`config.mk`:
```
export PLATFORM = asap7
export DESIGN_NAME = shift_sched
export DESIGN_NICKNAME = d
export VERILOG_FILES = /design/src/rtl/shift_sched_pkg.sv /design/src/rtl/shift_gate.sv /design/src/rtl/shift_rr_arb.sv /design/src/rtl/shift_sched.sv
export SDC_FILE = /design/constraint.sdc
export NUM_CORES = 1
export LEC_CHECK = 0
export ABC_CLOCK_PERIOD_IN_PS = 210
export BUFFER_PORTS_ARGS = -buffer_cell BUFx2_ASAP7_75t_R
export CAP_MARGIN = 20
export CORE_MARGIN = 1
export CORE_UTILIZATION = 56
export CORNER = BC
export CTS_BUF_LIST = BUFx8_ASAP7_75t_R
export CTS_CLUSTER_DIAMETER = 8
export CTS_CLUSTER_SIZE = 40
export DETAILED_ROUTE_END_ITERATION = 10
export PLACE_DENSITY = 0.86
export SYNTH_ARGS = -nofsm -noshare
export SYNTH_HDL_FRONTEND = slang
export SYNTH_SLANG_ARGS = --single-unit
```
`constraint.sdc`:
```
# times in ps, capacitances in fF
create_clock -name clk -period 210 [get_ports clk]
set_clock_uncertainty 10 [all_clocks]
set_input_delay 42 -clock clk [delete_from_list [all_inputs] [get_ports clk]]
set_output_delay 42 -clock clk [all_outputs]
set_load 1 [all_outputs]
```
`src/rtl/shift_sched_pkg.sv`:
```
// Shared types and constants for the shift scheduler.
package shift_sched_pkg;

    typedef enum logic [1:0] {
        ST_IDLE = 2'd0,
        ST_EXEC = 2'd1,
        ST_RESP = 2'd2
    } state_t;

    localparam logic DIR_LEFT  = 1'b0;
    localparam logic DIR_RIGHT = 1'b1;

    typedef struct packed {
        logic [3:0] a;
        logic [1:0] amt;
        logic       dir;
    } req_t;

endpackage

```
`src/rtl/shift_gate.sv`:
```
// 4-bit logical shifter: zero fill both ways, bits shifted out are dropped.
module shift_gate
    import shift_sched_pkg::*;
(
    input  logic [3:0] a,
    input  logic [1:0] amt,
    input  logic       dir,
    output logic [3:0] y
);

    // Pure combinational shift; amt 0 passes the operand through.
    always_comb begin
        if (dir == DIR_RIGHT) y = a >> amt;
        else                  y = a << amt;
    end

endmodule

```
`src/rtl/shift_rr_arb.sv`:
```
// Two-way arbiter: fixed priority to requester 0, or round-robin on last_grant.
module shift_rr_arb (
    input  logic [1:0] valid,
    input  logic       prio_fixed,
    input  logic       last_grant,
    output logic [1:0] grant
);

    // Contention goes to requester 0 in fixed mode, else to whoever did not win last.
    always_comb begin
        grant = valid;
        if (valid == 2'b11) begin
            grant = (prio_fixed || last_grant) ? 2'b01 : 2'b10;
        end
    end

endmodule

```
`src/rtl/shift_sched.sv`:
```
// Shift scheduler: arbitrates two requesters onto one shared shifter.
// IDLE accepts one op, EXEC runs the shifter, RESP holds the result.
// Optional macro SHIFT_SCHED_PERF_EN adds saturating per-requester accept counters.
module shift_sched
    import shift_sched_pkg::*;
#(
    parameter int PRIO_FIXED = 0
) (
    input  logic       clk,
    input  logic       rst,
    input  logic       req0_valid,
    output logic       req0_ready,
    input  logic [3:0] req0_a,
    input  logic [1:0] req0_amt,
    input  logic       req0_dir,
    input  logic       req1_valid,
    output logic       req1_ready,
    input  logic [3:0] req1_a,
    input  logic [1:0] req1_amt,
    input  logic       req1_dir,
    output logic       rsp_valid,
    input  logic       rsp_ready,
    output logic [3:0] rsp_y,
    output logic       rsp_id,
`ifdef SHIFT_SCHED_PERF_EN
    output logic [7:0] perf_cnt0,
    output logic [7:0] perf_cnt1,
`endif
    output logic       busy
);

    state_t     state;
    logic       last_grant;
    logic [1:0] grant;
    logic       accept;
    req_t       req0, req1, sel, op_q;
    logic       id_q;
    logic [3:0] sh_y;

    assign req0 = '{a: req0_a, amt: req0_amt, dir: req0_dir};
    assign req1 = '{a: req1_a, amt: req1_amt, dir: req1_dir};
    assign sel  = grant[1] ? req1 : req0;

    shift_rr_arb u_arb (
        .valid      ({req1_valid, req0_valid}),
        .prio_fixed (PRIO_FIXED != 0),
        .last_grant (last_grant),
        .grant      (grant)
    );

    // Ready is a same-cycle handshake, so it is decoded from the registered state.
    assign accept     = (state == ST_IDLE) && (grant != 2'b00) && !rst;
    assign req0_ready = accept && grant[0];
    assign req1_ready = accept && grant[1];

    shift_gate u_gate (
        .a   (op_q.a),
        .amt (op_q.amt),
        .dir (op_q.dir),
        .y   (sh_y)
    );

    // Main FSM: latch on accept, register shifter output, hold until consumed.
    always_ff @(posedge clk or posedge rst) begin
        if (rst) begin
            state      <= ST_IDLE;
            busy       <= 1'b0;
            rsp_valid  <= 1'b0;
            rsp_y      <= 4'd0;
            rsp_id     <= 1'b0;
            op_q       <= '0;
            id_q       <= 1'b0;
            last_grant <= 1'b1;
        end else begin
            case (state)
                ST_IDLE: begin
                    if (accept) begin
                        op_q       <= sel;
                        id_q       <= grant[1];
                        last_grant <= grant[1];
                        busy       <= 1'b1;
                        state      <= ST_EXEC;
                    end
                end
                ST_EXEC: begin
                    rsp_y     <= sh_y;
                    rsp_id    <= id_q;
                    rsp_valid <= 1'b1;
                    state     <= ST_RESP;
                end
                ST_RESP: begin
                    if (rsp_ready) begin
                        rsp_valid <= 1'b0;
                        busy      <= 1'b0;
                        state     <= ST_IDLE;
                    end
                end
                default: begin
                    rsp_valid <= 1'b0;
                    busy      <= 1'b0;
                    state     <= ST_IDLE;
                end
            endcase
        end
    end

`ifdef SHIFT_SCHED_PERF_EN
    // Saturating accept counters, one per requester.
    always_ff @(posedge clk or posedge rst) begin
        if (rst) begin
            perf_cnt0 <= 8'd0;
            perf_cnt1 <= 8'd0;
        end else begin
            if (req0_ready && perf_cnt0 != 8'hFF) perf_cnt0 <= perf_cnt0 + 8'd1;
            if (req1_ready && perf_cnt1 != 8'hFF) perf_cnt1 <= perf_cnt1 + 8'd1;
        end
    end
`endif

endmodule

```
==> impl_metrics.env, run 1 <==
export IMPL_rows=19
export IMPL_hold_viol_final=0
export IMPL_synth_flop_cell="DFFASRHQNx1"
export IMPL_synth_xor_area_share_pct=0
export IMPL_layout_min_cycle_time_ps=206
export IMPL_sw_frac_of_total_pct=34.4
export IMPL_ys_types=19
export IMPL_final_area_sq_um=20.3
export IMPL_drc_errors=0
export IMPL_cts_hold_fix_buffers=0
export IMPL_crit_chain="NAND2x1 > OR3x2 > INVx1 > BUFx2"
export IMPL_p_total_mw=0.721
export IMPL_htree_num_levels=1
export IMPL_fmax_mhz=4850
export IMPL_synthArstFlopShare_pct=100
export IMPL_switching_power_mw=0.248
export IMPL_hold_path_class="in -> reg"
export IMPL_seqPwrFrac_pct=39.2
export IMPL_cts_root_buf="BUFx8"
export IMPL_pin_count=28
export IMPL_cp_start_kind="flip-flop"
export IMPL_hpwl_um=218
export IMPL_synthAdderAreaFrac_pct=0
export IMPL_syn_avg_cell_area_sq_um=0.135
export IMPL_dpl_instance_area_sq_um=19.3
export IMPL_synth_simple_area_share_pct=17.9
export IMPL_finalWeightedCongestion=0.485
export IMPL_clk_path_buf_depth=2
export IMPL_cts_tree="done"
export IMPL_relSlewSlack_pct=80.5
export IMPL_ant_nets=0
export IMPL_grt_start_max_net_pins=19
export IMPL_wl_m4_um=28
export IMPL_dp_slack_ps=25.5
export IMPL_numCtsBuffers=3
export IMPL_p_per_area_nw_per_um2=35600
export IMPL_track_usage_pct=7.05
export IMPL_grt_pass1_wl_um=474
export IMPL_hold_slack_ps=14.1
export IMPL_wire_per_inst_um=1.30
export IMPL_syn_cell_area_sq_um=16.0
export IMPL_dp_cells=198
export IMPL_critical_path_top_delay_family="flip-flops"
export IMPL_synth_common_cells="18 x DFFASRHQNx1, 18 x INVx1, 16 x NAND2x1"
export IMPL_dieArea_sq_um=54.0
export IMPL_firstDrtPassIters=2
export IMPL_grt_pass1_vias=1136
export IMPL_io_buffer_count=27
export IMPL_status="finished clean"
export IMPL_slowest_stage="DFFASRHQNx1"
export IMPL_via_count=1128
export IMPL_p_int_mw=0.473
export IMPL_cp_end_kind="output pin"
export IMPL_seq_area_frac_synth_pct=42.6
export IMPL_syn_instance_count=119
export IMPL_path_clk_slew_ps=11
export IMPL_rsz0062_at_grt="no"
export IMPL_synth_compound_area_share_pct=28.2
export IMPL_path_buf_inv=2
export IMPL_final_cells=205
export IMPL_worstPathMaxFanout=5
export IMPL_yosysWarnings=1
export IMPL_yosys_area_top_type_share_pct=42.6
export IMPL_clock_sinks=18
export IMPL_core_sq_um=27.1
export IMPL_finalSetupViolCount=0
export IMPL_critPathKind="reg -> out"
export IMPL_power_frac_clock_pct=17.8
export IMPL_dr_first_iter_drc_count=10
export IMPL_gr_total_overflow=0
export IMPL_cp_slowest_stage_delay_ps=54
export IMPL_worstMarginPinSlew_ps=62.3
export IMPL_pwr_share_comb_pct=43.0
export IMPL_yosysTopAreaCell="DFFASRHQNx1"
export IMPL_synth_comb_area_leader="compound AO/OA/AOI/OAI gates"
export IMPL_ys_ff_latch=18
export IMPL_required_ps=158
export IMPL_slew_violations=0
export IMPL_routed_via_density=5.50
export IMPL_die_y_um=7.35
export IMPL_die_w_um=7.35
export IMPL_m3_length_um=135
export IMPL_synthTopCellsByArea="DFFASRHQNx1 43%, NAND2x1 8.7%, OA211x2 8.0%, OA21x2 7.6%, AO21x1 6.0%"
export IMPL_maxCapViolations=0
export IMPL_wirelength_um=267
export IMPL_cellLeakagePower_nw=10.0
export IMPL_drive_gt1_share_pct=40.7
export IMPL_antenna_cells=0
export IMPL_setup_tns_ps=0
export IMPL_drt_m2_wl_um=88
export IMPL_layout_area_overhead_vs_synth_pct=26.4
export IMPL_timing_final_crit_share_pct=98.1
export IMPL_worstSkewPairLatency_ps=33
export IMPL_fin_ws_ps=3.97
export IMPL_start_util_pct=59.0
export IMPL_vdd_drop_max_mv=13.9
export IMPL_critPathArrivalTime_ps=154
export IMPL_nets=187
export IMPL_final_util_pct=74.6
layout by cell type, fill, tap and decap left out, drive strengths merged:
master,synthesis,layout
BUF,7,38
DFFASRHQN,18,18
AND4,1,1
OA211,11,11
NAND2,16,16
AOI22,3,3
INV,19,19
AO21,11,11
AND3,4,4
OA22,1,1
OA21,12,12
NOR2,1,1
TIEHI,1,18
OR3,7,7
AND2,3,3
OAI21,4,4
layer usage:
layer / part of all wire, % / GRT usage (%)
M7: 0 / 0
M4: 10 / 3.38
M5: 5.2 / 4.20
M2: 33 / 12.7
M3: 51 / 14.5
M6: 0 / 0
cell type report:
cell class | instances | area, sq um
flip-flops and latches | 18 | 6.82
repair buffers | 34 | 2.58
fillers | 131 | 6.90
tie cells | 18 | 0.787
well taps | 38 | 1.11
multi-input cells | 74 | 7.41
clock buffers | 4 | 0.700
inverters | 19 | 0.846
power groups by stage:
| stage | Combinational, mW | Clock [mW] | Sequential [mW] |
|---|---|---|---|
| floorplan | 0.290 | 0 | 0.255 |
| global placement | 0.284 | 0 | 0.292 |
| detailed placement | 0.288 | 0 | 0.293 |
| CTS | 0.306 | 0.129 | 0.283 |
| global route | 0.326 | 0.132 | 0.287 |
| finish | 0.310 | 0.128 | 0.283 |
what timing repair did:
action,in CTS,in global routing
gates cloned,0,0
gates resized for setup,0,1
setup endpoints to repair,1,1
setup buffers,2,1
sequential cells by signal, summed over array words and instances (netlist names):
| name | count |
|---|---|
| op_q | 7 |
| busy | 1 |
| rsp_valid | 1 |
| state | 2 |
| id_q | 1 |
| rsp_y | 4 |
| last_grant | 1 |
| rsp_id | 1 |
cells by family after synthesis:
family	count (synthesis)
other cells	1
flops	18
simple gates	32
buf+inv	26
compound gates	42
tightest hold or removal path, cell delays in order:
cell     delay [ps]
BUFx2            11
OR3x1            11
NAND2x1           5
path summary, 6_finish.rpt:
check,from,to,slack [ps],cells after the start
max,state[1],req1_ready,4,4
min,rsp_ready,state[1],14,3
max reg2reg,state[1],op_q[1],40,5
min reg2reg,rsp_y[0],rsp_y[0],29,1
max in group asynchronous,rst,last_grant,144,3
min in group asynchronous,rst,id_q,21,3
Power figures use the tool's default switching activity.
==> run 2, diff against run 1 <==
--- a/config.mk
+++ b/config.mk
@@ -16,6 +16,7 @@
 export CTS_CLUSTER_SIZE = 40
 export DETAILED_ROUTE_END_ITERATION = 10
 export PLACE_DENSITY = 0.86
+export RECOVER_POWER = 25
 export SYNTH_ARGS = -nofsm -noshare
 export SYNTH_HDL_FRONTEND = slang
 export SYNTH_SLANG_ARGS = --single-unit
==> impl_metrics.env, run 2 (same netlist as run 1, synthesis figures left out) <==
export IMPL_fmax_mhz=4870
export IMPL_maxCapViolations=0
export IMPL_via_count=1125
export IMPL_dpl_instance_area_sq_um=19.3
export IMPL_final_area_sq_um=20.2
export IMPL_p_per_area_nw_per_um2=35600
export IMPL_start_util_pct=59.0
export IMPL_reg2regPathDepth=5
export IMPL_nets=187
export IMPL_timing_final_crit_share_pct=97.7
export IMPL_grt_pass1_wl_um=474
export IMPL_die_w_um=7.35
export IMPL_clock_sinks=18
export IMPL_critPathKind="reg -> out"
export IMPL_gr_total_overflow=0
export IMPL_power_frac_clock_pct=17.8
export IMPL_cp_start_kind="flip-flop"
export IMPL_grt_start_max_net_pins=19
export IMPL_cts_tree="done"
export IMPL_required_ps=158
export IMPL_p_int_mw=0.473
export IMPL_path_clk_slew_ps=11
export IMPL_slew_violations=0
export IMPL_sw_frac_of_total_pct=34.4
export IMPL_worstSkewPairLatency_ps=33
export IMPL_relSlewSlack_pct=80.5
export IMPL_hpwl_um=218
export IMPL_holdPathStages=3
export IMPL_worstPathMaxFanout=5
export IMPL_most_common_layout_cells="28 x BUFx2, 18 x INVx1, 18 x DFFASRHQNx1, 18 x TIEHIx1, 16 x NAND2x1"
export IMPL_pwr_share_comb_pct=43.0
export IMPL_layout_min_cycle_time_ps=205
export IMPL_top_register="op_q"
export IMPL_layout_commonest_cell="BUFx2"
export IMPL_r2r_start="state[1]"
export IMPL_rsz0062_at_grt="no"
export IMPL_rows=19
export IMPL_io_buffer_count=27
export IMPL_dr_first_iter_drc_count=10
export IMPL_htree_num_levels=1
export IMPL_hold_path_startpoint="rsp_ready"
export IMPL_hold_path_class="in -> reg"
export IMPL_pin_count=28
export IMPL_drc_errors=0
export IMPL_dieArea_sq_um=54.0
export IMPL_finalSetupViolCount=0
export IMPL_track_usage_pct=7.05
export IMPL_finalWeightedCongestion=0.485
export IMPL_cts_root_buf="BUFx8"
export IMPL_seqPwrFrac_pct=39.2
export IMPL_crit_path_start="state[1]"
export IMPL_switching_power_mw=0.248
export IMPL_largest_reg_flops=7
export IMPL_firstDrtPassIters=2
export IMPL_cellLeakagePower_nw=9.99
export IMPL_worstMarginPinSlew_ps=62.3
export IMPL_core_sq_um=27.1
export IMPL_reg_top3="op_q (7), rsp_y (4), state (2)"
export IMPL_ant_nets=0
export IMPL_die_y_um=7.35
export IMPL_setup_tns_ps=0
export IMPL_vdd_drop_max_mv=13.9
export IMPL_clk_path_buf_depth=2
export IMPL_layout_area_overhead_vs_synth_pct=26.3
export IMPL_routed_via_density=5.49
export IMPL_wire_per_inst_um=1.30
export IMPL_cts_hold_fix_buffers=0
export IMPL_hold_viol_final=0
export IMPL_grt_pass1_vias=1136
export IMPL_wirelength_um=267
export IMPL_cp_end_kind="output pin"
export IMPL_drive_gt1_share_pct=40.7
export IMPL_antenna_cells=0
export IMPL_numCtsBuffers=3
export IMPL_critPathArrivalTime_ps=153
export IMPL_status="finished clean"
-- run 2: worst paths after layout --
check                             end  slack (ps)
min reg2reg                  rsp_y[0]          29
max in group asynchronous  last_grant         133
max reg2reg                   op_q[1]          41
min in group asynchronous        id_q          27
min                          state[1]          14
max                        req1_ready           5
-- run 2: timing repair --
item                       in CTS  in global routing
gates resized for setup         0                  1
setup buffers                   2                  1
setup endpoints to repair       1                  1
-- run 2: layout make-up --
cell class / count / area, sq um
Sequential cell: 18 / 6.82
Timing Repair Buffer: 34 / 2.57
Inverter: 19 / 0.846
Multi-Input combinational cell: 74 / 7.41
Tie cell: 18 / 0.787
Clock buffer: 4 / 0.700
Tap cell: 38 / 1.11
Fill cell: 132 / 6.91
-- run 2: worst max-delay path, cell delays in order (launching register included) --
cell         delay [ps]
DFFASRHQNx1          53
NAND2x1              13
OR3x2                31
INVx1                 8
BUFx2                14
-- run 2: metrics by stage --
step                      total power, mW  worst slack [ps]  hold WS, ps  utilization, %  std cells
after floorplan                     0.545              31.4         27.2               -        136
after global placement              0.576              28.2         28.2            71.0        198
after detailed placement            0.581              25.5         28.6            71.0        198
after CTS                           0.719              1.46         14.0            74.2        204
after global routing                0.745             0.606         15.5            74.5        205
final                               0.721              4.78         14.1            74.5        205
-- run 2: routing by layer --
layer  vias to the layer above  wire length, um  global-route usage (%)
M5                           0               14                    4.20
M7                           -                0                       0
M2                         578               88                    12.7
M3                          57              134                    14.5
M4                          13               29                    3.38
M6                           0                0                       0
M1                         477                -                       -
-- run 2: power by group through the flow --
| stage | clock, mW | combinational, mW | sequential, mW |
|---|---|---|---|
| after CTS | 0.129 | 0.306 | 0.283 |
| after detailed placement | 0 | 0.288 | 0.293 |
| after floorplan | 0 | 0.290 | 0.255 |
| final | 0.128 | 0.310 | 0.283 |
| after global placement | 0 | 0.284 | 0.292 |
| after global routing | 0.132 | 0.326 | 0.287 |
